==> src/rtl/gcd_arb_pkg.sv <==
// Shared constants and types for the two-port GcdUnit request arbiter.
package gcd_arb_pkg;
  localparam int NUM_REQ    = 2;
  localparam int GCD_REQ_W  = 32;
  localparam int GCD_RESP_W = 16;

  typedef logic port_t;

  // Lone requester wins outright; contention goes to the round-robin pointer.
  function automatic port_t rr_pick(input logic [NUM_REQ-1:0] val, input port_t rr);
    case (val)
      2'b01:   rr_pick = 1'b0;
      2'b10:   rr_pick = 1'b1;
      default: rr_pick = rr;
    endcase
  endfunction
endpackage

==> src/rtl/gcd_tag_fifo.sv <==
// In-order owner-tag FIFO; push is ignored when full and pop when empty.
module gcd_tag_fifo #(
  parameter int DEPTH = 2,
  parameter int W     = 1
) (
  input  logic         clk,
  input  logic         reset,
  input  logic         push,
  input  logic         pop,
  input  logic [W-1:0] din,
  output logic [W-1:0] dout,
  output logic         full,
  output logic         empty
);
  localparam int PW = (DEPTH > 1) ? $clog2(DEPTH) : 1;
  localparam int CW = $clog2(DEPTH + 1);

  logic [DEPTH-1:0][W-1:0] r_mem;
  logic [PW-1:0]           r_wr, r_rd;
  logic [CW-1:0]           r_cnt;
  logic                    w_push, w_pop;

  assign full   = (r_cnt == CW'(DEPTH));
  assign empty  = (r_cnt == '0);
  assign w_push = push & ~full;
  assign w_pop  = pop & ~empty;
  assign dout   = r_mem[r_rd];

  function automatic logic [PW-1:0] next_ptr(input logic [PW-1:0] p);
    next_ptr = (p == PW'(DEPTH - 1)) ? '0 : p + PW'(1);
  endfunction

  always_ff @(posedge clk) begin
    if (reset) begin
      r_wr  <= '0;
      r_rd  <= '0;
      r_cnt <= '0;
    end else begin
      if (w_push) r_wr <= next_ptr(r_wr);
      if (w_pop)  r_rd <= next_ptr(r_rd);
      if (w_push && !w_pop)      r_cnt <= r_cnt + CW'(1);
      else if (w_pop && !w_push) r_cnt <= r_cnt - CW'(1);
    end
  end

  always_ff @(posedge clk) begin
    if (w_push) r_mem[r_wr] <= din;
  end
endmodule

==> src/rtl/gcd_req_arbiter.sv <==
// Round-robin share of one GcdUnit between two requesters, responses routed by owner tag.
// Optional per-port completion counters under `GCD_ARB_STATS_EN.
module gcd_req_arbiter
  import gcd_arb_pkg::*;
#(
  parameter int DEPTH = 2,
  parameter int CNT_W = 16
) (
  input  logic                                 clk,
  input  logic                                 reset,
  input  logic [NUM_REQ-1:0]                   req_val_i,
  input  logic [NUM_REQ-1:0][GCD_REQ_W-1:0]    req_msg_i,
  output logic [NUM_REQ-1:0]                   req_rdy_o,
  output logic [NUM_REQ-1:0]                   resp_val_o,
  output logic [GCD_RESP_W-1:0]                resp_msg_o,
  input  logic [NUM_REQ-1:0]                   resp_rdy_i,
  output logic                                 gcd_req_val_o,
  output logic [GCD_REQ_W-1:0]                 gcd_req_msg_o,
  input  logic                                 gcd_req_rdy_i,
  input  logic                                 gcd_resp_val_i,
  input  logic [GCD_RESP_W-1:0]                gcd_resp_msg_i,
  output logic                                 gcd_resp_rdy_o,
  output logic [NUM_REQ-1:0][CNT_W-1:0]        done_cnt_o
);
  port_t r_rr;
  port_t w_winner, w_head;
  logic  w_full, w_empty, w_grant_ok, w_push, w_pop;

  assign w_winner      = rr_pick(req_val_i, r_rr);
  assign w_grant_ok    = gcd_req_rdy_i & ~w_full;
  assign gcd_req_val_o = w_grant_ok & (|req_val_i);
  assign gcd_req_msg_o = req_msg_i[w_winner];
  assign w_push        = gcd_req_val_o & gcd_req_rdy_i;

  assign resp_msg_o     = gcd_resp_msg_i;
  assign gcd_resp_rdy_o = ~w_empty & resp_rdy_i[w_head];
  assign w_pop          = gcd_resp_val_i & gcd_resp_rdy_o;

  always_comb begin
    req_rdy_o           = '0;
    req_rdy_o[w_winner] = w_grant_ok;
    resp_val_o          = '0;
    resp_val_o[w_head]  = gcd_resp_val_i & ~w_empty;
  end

  always_ff @(posedge clk) begin
    if (reset)       r_rr <= 1'b0;
    else if (w_push) r_rr <= ~w_winner;
  end

  gcd_tag_fifo #(.DEPTH(DEPTH), .W(1)) u_tags (
    .clk   (clk),
    .reset (reset),
    .push  (w_push),
    .pop   (w_pop),
    .din   (w_winner),
    .dout  (w_head),
    .full  (w_full),
    .empty (w_empty)
  );

`ifdef GCD_ARB_STATS_EN
  logic [NUM_REQ-1:0][CNT_W-1:0] r_done;

  // Saturating: stays at all-ones rather than wrapping.
  always_ff @(posedge clk) begin
    if (reset)
      r_done <= '0;
    else if (w_pop && (r_done[w_head] != '1))
      r_done[w_head] <= r_done[w_head] + CNT_W'(1);
  end

  assign done_cnt_o = r_done;
`else
  assign done_cnt_o = '0;
`endif
endmodule

==> config.mk <==
export PLATFORM = asap7
export DESIGN_NAME = gcd_req_arbiter
export DESIGN_NICKNAME = d
export VERILOG_FILES = /design/src/rtl/gcd_arb_pkg.sv /design/src/rtl/gcd_tag_fifo.sv /design/src/rtl/gcd_req_arbiter.sv
export SDC_FILE = /design/constraint.sdc
export NUM_CORES = 1
export LEC_CHECK = 0
export ABC_AREA = 1
export ABC_CLOCK_PERIOD_IN_PS = 500
export BUFFER_PORTS_ARGS = -buffer_cell BUFx2_ASAP7_75t_R
export CORE_ASPECT_RATIO = 0.6
export CORE_UTILIZATION = 41
export CORNER = BC
export DETAILED_ROUTE_END_ITERATION = 16
export HOLD_SLACK_MARGIN = 3.0
export PLACE_DENSITY = 0.95
export SETUP_SLACK_MARGIN = 5.0
export SLEW_MARGIN = 5
export SYNTH_ARGS = -nofsm -noshare
export SYNTH_HDL_FRONTEND = slang
export SYNTH_HIERARCHICAL = 1
export SYNTH_MINIMUM_KEEP_SIZE = 0
export SYNTH_SLANG_ARGS = --single-unit
==> constraint.sdc <==
# times in ps, capacitances in fF
create_clock -name clk -period 500 [get_ports clk]
set_input_delay 50 -clock clk [delete_from_list [all_inputs] [get_ports clk]]
set_output_delay 50 -clock clk [all_outputs]
set_load 1 [all_outputs]
==> impl_metrics.tcl, run 1 <==
set metrics [dict create \
    status "completed" \
    slew_viol_final 0 \
    areaGrowthSynthToFinish_pct 28.7 \
    hp-class "in2reg" \
    cts_setup_buffers 0 \
    postRouteAntennaNets 0 \
    die-area_um2 85.5 \
    wl_m3_um 207 \
    final_cells 349 \
    netlist.top_cell.by_area "OAI21x1" \
    synth_compound_area_share_pct 44.0 \
    portBuffers 109 \
    grt_util_all_layers_pct 7.40 \
    fin_worst_skew_ps 1.13 \
    first_pass_iters 3 \
    criticalPathCategory "in2out" \
    wire_per_inst_um 1.46 \
    root_buffer "BUFx2" \
    cts_hold_buffers 0 \
    htreeDepth 1 \
    ys_async_sr_fraction_pct 0 \
    yosysUniqueCellTypes 22 \
    die_x_um 11.3 \
    whs_ps 32.7 \
    irDropWorstVdd_mv 1.10 \
    gp_congestion 0.520 \
    synth-seq-cells 7 \
    grt_max_degree 35 \
    die_h_um 7.57 \
    dr.first_iter.drc_count 38 \
    yosys.area_share.simple_pct 13.4 \
    pwr_density_cell_nw_per_um2 4840 \
    drive_above_1_share_pct 39.8 \
    yosys.area_share.adder_pct 0 \
    coreArea_um2 49.9 \
    synth_ff_type "DFFHQNx1" \
    totalNegativeSetupSlack_ps 0 \
    wirelength_um 511 \
    slew_headroom_pct 53.7 \
    antenna_cells 0 \
    maxCapViolations 0 \
    grt_overflow 0 \
    dp_hpwl_um 461 \
    via_count 1981 \
    cp-end-kind "primary output" \
    io_pins 174 \
    synth.most_common_cell "OAI21x1" \
    synthXorXnorAreaFrac_pct 0 \
    synthTopCellsByCount "OAI21x1, BUFx2, INVx1" \
    synthTopCellsByArea "OAI21x1, BUFx2, DFFHQNx1" \
    place_inst 345 \
    tritoncts "done" \
    fin_crit_sh_pct 61.1 \
    max_freq_mhz 3270 \
    initial_core_util_pct 42.6 \
    clock_latency_ps 28 \
    synthCells 224 \
    critPathLaunchType "input port" \
    m2_length_um 139 \
    nets 398 \
    synth_comb_area_leader "compound AO/OA/AOI/OAI gates" \
    finalSetupViolations 0 \
    cts_buffer_depth 2 \
    crit_arrival_ps 256 \
    final_hold_viol_count 0 \
    drc_errors 0 \
    grt_pass1_vias 2100 \
    cp_data_required_time_ps 450 \
    cts-resized-gates 0 \
    cts_sinks 7 \
    yosysWarnings 33 \
    tightest_slew_ps 148 \
    rsz0062_at_grt "no" \
    rows 20 \
    syn_area_um2 21.2 \
    syn_avg_cell_area_um2 0.0948 \
    cts_buffers 3 \
    via_per_inst 5.68 \
    p_leak_nw 13.9 \
    grt_pass1_wl_um 839 \
    synthDominantCellAreaShare_pct 39.0 \
    dr_wl_m4_um 85 \
    clk_pin_slew_ps 11 \
    cp_max_fo 34 \
    yosysSeqAreaShare_pct 9.62 \
    fin_crit_ps 306 \
]
==> cell type report <==
cell class,instances,area [um2]
Tap cell,40,1.17
Inverter,48,2.22
Clock buffer,4,0.292
Sequential cell,7,2.04
Fill cell,272,22.5
Tie cell,32,1.40
Multi-Input combinational cell,108,12.2
Timing Repair Buffer,110,8.03
==> placed cells by master, fill, tap and decap left out, drive strengths merged <==
cell type  instances
AND3               3
AND4               1
AO21               2
AOI21              6
AOI211             1
BUF              114
DFFHQN             7
INV               48
NAND2             10
NAND3              1
NOR2              11
NOR3               1
OAI21             71
OR2                1
TIELO             32
==> worst paths after layout <==
kind / startpoint / to / slack, ps / cells after the start
setup / recovery: req_val_i[1] / gcd_req_msg_o[21] / 194 / 7
hold / removal: reset / u_tags/r_rd / 33 / 2
setup reg to reg: r_rr / u_tags/r_mem[0] / 263 / 6
hold reg to reg: u_tags/r_mem[0] / u_tags/r_mem[0] / 43 / 3
==> per-layer routing <==
layer  vias up  global-route usage (%)  part of all wire, %
M1         788                       -                    -
M2         898                    12.3                   27
M3         163                    13.2                   41
M4         114                    5.31                   17
M5          12                    5.71                   14
M6           6                   0.972                 0.98
M7           -                       0                    0
==> worst max-delay path, stage by stage <==
cell     delay [ps]
BUFx2            13
INVx2            10
NOR2x2           61
NOR2x2           28
INVx3            44
OAI21x1          13
BUFx2            18
==> sequential cells by signal (all words and copies together) (netlist names) <==
name,flops
r_rr,1
u_tags/r_cnt,2
u_tags/r_mem,2
u_tags/r_rd,1
u_tags/r_wr,1
==> through the flow <==
| step | total power, mW | utilization (%) | worst slack [ps] | instance area, um2 |
|---|---|---|---|---|
| after floorplan | 0.0944 | - | 303 | 22.6 |
| after global placement | 0.113 | 54.2 | 201 | 27.0 |
| after detailed placement | 0.115 | 54.2 | 198 | 27.0 |
| after CTS | 0.133 | 54.8 | 198 | 27.3 |
| after global routing | 0.138 | 54.8 | 184 | 27.3 |
| final | 0.132 | 54.8 | 194 | 27.3 |
==> power breakdown <==
group / switching (mW) / internal, mW / total, mW
combinational: 0.0470 / 0.0371 / 0.0841
clock: 0.00821 / 0.0105 / 0.0187
sequential: 0.00334 / 0.0261 / 0.0295
total: 0.0585 / 0.0738 / 0.132
==> cells by family (layout without fill, tap and decap cells) <==
| logic type | count (synthesis) | count (layout) |
|---|---|---|
| AND/OR/NAND/NOR | 28 | 28 |
| other | 1 | 32 |
| AO/OA/AOI/OAI | 80 | 80 |
| buffers and inverters | 108 | 162 |
| flip-flops | 7 | 7 |
Note: power is estimated with default switching activity, not from simulation.
==> run 2: changes to the inputs <==
--- a/config.mk
+++ b/config.mk
@@ -6,14 +6,14 @@
 export NUM_CORES = 1
 export LEC_CHECK = 0
 export ABC_AREA = 1
-export ABC_CLOCK_PERIOD_IN_PS = 500
+export ABC_CLOCK_PERIOD_IN_PS = 255
 export BUFFER_PORTS_ARGS = -buffer_cell BUFx2_ASAP7_75t_R
 export CORE_ASPECT_RATIO = 0.6
-export CORE_UTILIZATION = 41
+export CORE_UTILIZATION = 34
 export CORNER = BC
 export DETAILED_ROUTE_END_ITERATION = 16
 export HOLD_SLACK_MARGIN = 3.0
-export PLACE_DENSITY = 0.95
+export PLACE_DENSITY = 0.88
 export SETUP_SLACK_MARGIN = 5.0
 export SLEW_MARGIN = 5
 export SYNTH_ARGS = -nofsm -noshare
==> constraint.sdc (replaced) <==
# times in ps, capacitances in fF
create_clock -name clk -period 255 [get_ports clk]
set_input_delay 25.5 -clock clk [delete_from_list [all_inputs] [get_ports clk]]
set_output_delay 25.5 -clock clk [all_outputs]
set_load 1 [all_outputs]
==> run 2 against run 1 <==
Net effect: first-iteration DRC count is 63% lower; clock skew is 0.41 ps higher; critical path depth fell by 2; count of clock-buffer cells in the layout is the same; die area rose by 16%; design area grew 0.96%; combinational power is 96% higher; clock power up 96%; largest cell class unchanged; largest power group unchanged.
==> impl_metrics.tcl, run 2 (synthesis gave the netlist of run 1 again) <==
set metrics [dict create \
    via_count 1933 \
    antenna_cells 0 \
    p_switching_mw 0.115 \
    die-area_um2 99.1 \
    fin_crit_sh_pct 86.7 \
    final_hold_viol_count 0 \
    swShare_pct 44.3 \
    seq_area_um2 2.04 \
    drc_errors 0 \
    crit_arrival_ps 196 \
    pwr-share-comb_pct 63.6 \
    timing.rr.end "u_tags/r_cnt[1]" \
    cts_buffer_depth 2 \
    cp-end-kind "primary output" \
    root_buffer "BUFx2" \
    final_cell_mix "BUFx2, OAI21x1, INVx1" \
    pwr_density_cell_nw_per_um2 9390 \
    fin_worst_skew_ps 1.54 \
    reg2reg_from "u_tags/r_cnt[0]" \
    htreeDepth 1 \
    tightest_slew_ps 94.9 \
    cts_buffers 3 \
    r2r_setup_slack_ps 47 \
    status "completed" \
    dr.first_iter.drc_count 14 \
    die_h_um 8.12 \
    cp_max_fo 32 \
    slew_viol_final 0 \
    rsz0062_at_grt "no" \
    p_leak_nw 14.0 \
    whs_ps 7.49 \
    hp-class "in2reg" \
    m2_length_um 169 \
    cts_hold_buffers 0 \
    fill_cells 316 \
    cts_setup_buffers 0 \
    multi_input_area_um2 12.2 \
    tritoncts "done" \
    initial_core_util_pct 35.2 \
    path_delay_family "buffers and inverters" \
    critPathLaunchType "register" \
    slowest_delay_ps 48 \
    seqPwrFrac_pct 22.3 \
    first_pass_iters 2 \
    top_regs "u_tags/r_cnt x2, u_tags/r_mem x2" \
    gp_congestion 0.558 \
    finalSetupViolations 0 \
    critical_path.endpoint "gcd_req_msg_o[4]" \
    rows 22 \
    grt_overflow 0 \
    die_x_um 12.2 \
    cts_sinks 7 \
    areaGrowthSynthToFinish_pct 29.9 \
    maxCapViolations 0 \
    path_cells "AOI21x1, BUFx3, OAI21x1, OAI21x1, BUFx2" \
    slew_headroom_pct 70.4 \
    rr_worst_depth 8 \
    via_per_inst 5.46 \
    post-route-cell-area_um2 27.6 \
    grt_pass1_wl_um 855 \
    clk_pin_slew_ps 12 \
    slowest_stage "DFFHQNx1" \
    clock_latency_ps 28 \
    criticalPathCategory "reg2out" \
    grt_pass1_vias 2006 \
    cts-resized-gates 0 \
    io_pins 174 \
    cp_num_cells 5 \
    postRouteAntennaNets 0 \
    grt_util_all_layers_pct 6.43 \
    wirelength_um 521 \
    clock_power_share_pct 14.1 \
    p_total_mw 0.259 \
    nets 399 \
    final_cells 354 \
    final_common_cell "BUFx2" \
    cp.buffers_inverters 2 \
    fin_crit_ps 221 \
    wl_m3_um 205 \
    placed_cell_area_um2 27.3 \
    portBuffers 109 \
    totalNegativeSetupSlack_ps 0 \
    max_freq_mhz 4520 \
    wire_per_inst_um 1.47 \
    dp_hpwl_um 468 \
    place_inst 350 \
    grt_max_degree 35 \
    crit_top_cell "OAI21x1" \
    crit_path_start "r_rr" \
    dr_wl_m4_um 78 \
    cp_data_required_time_ps 230 \
    drive_above_1_share_pct 40.0 \
    intPower_mw 0.144 \
    irDropWorstVdd_mv 2.09 \
    coreArea_um2 60.3 \
]
-- run 2: power groups by stage --
stage | Clock, mW | Sequential (mW) | Combinational (mW)
global route | 0.0387 | 0.0581 | 0.174
CTS | 0.0369 | 0.0577 | 0.166
global placement | 0 | 0.0587 | 0.164
detailed placement | 0 | 0.0589 | 0.166
finish | 0.0366 | 0.0577 | 0.165
floorplan | 0 | 0.0577 | 0.127
-- run 2: stage by stage --
step / setup WS (ps) / util [%]
2_1_floorplan: 58.5 / -
3_3_place_gp: 46.5 / 45.3
3_5_place_dp: 45.3 / 45.3
4_1_cts: 39.4 / 45.7
5_1_grt: 29.8 / 45.7
6_report: 33.8 / 45.7
-- run 2: cell type report --
cell class	count	share of cell area, %
Multi-Input combinational cell	108	44.1
Timing Repair Buffer	111	29.7
Inverter	48	8.03
Sequential cell	7	7.40
Tie cell	32	5.07
Tap cell	44	4.65
Clock buffer	4	1.06
-- run 2: how the worst min path moves through the flow --
stage                       end  depth (start not counted)  startpoint
finish              u_tags/r_rd                          2       reset
global route        u_tags/r_rd                          2       reset
CTS                 u_tags/r_rd                          2       reset
detailed placement  u_tags/r_rd                          2       reset
global placement    u_tags/r_wr                          2       reset
floorplan           u_tags/r_rd                          1       reset
-- run 2: worst register-to-register path, stage delays in order, from the launching register on --
cell,delay (ps)
DFFHQNx1,54
NAND2x1,26
INVx1,9
INVx1,12
AND4x1,43
NOR2x2,17
NAND2x1,16
NOR2x1,13
NOR3x1,10
-- run 2: metal layers --
layer	global-route usage [%]	vias to the layer above	part of all wire [%]
M1	-	790	-
M2	12.0	873	32
M3	11.2	157	39
M4	4.67	103	15
M5	3.90	10	13
M6	0.321	0	0.19
M7	0	-	0
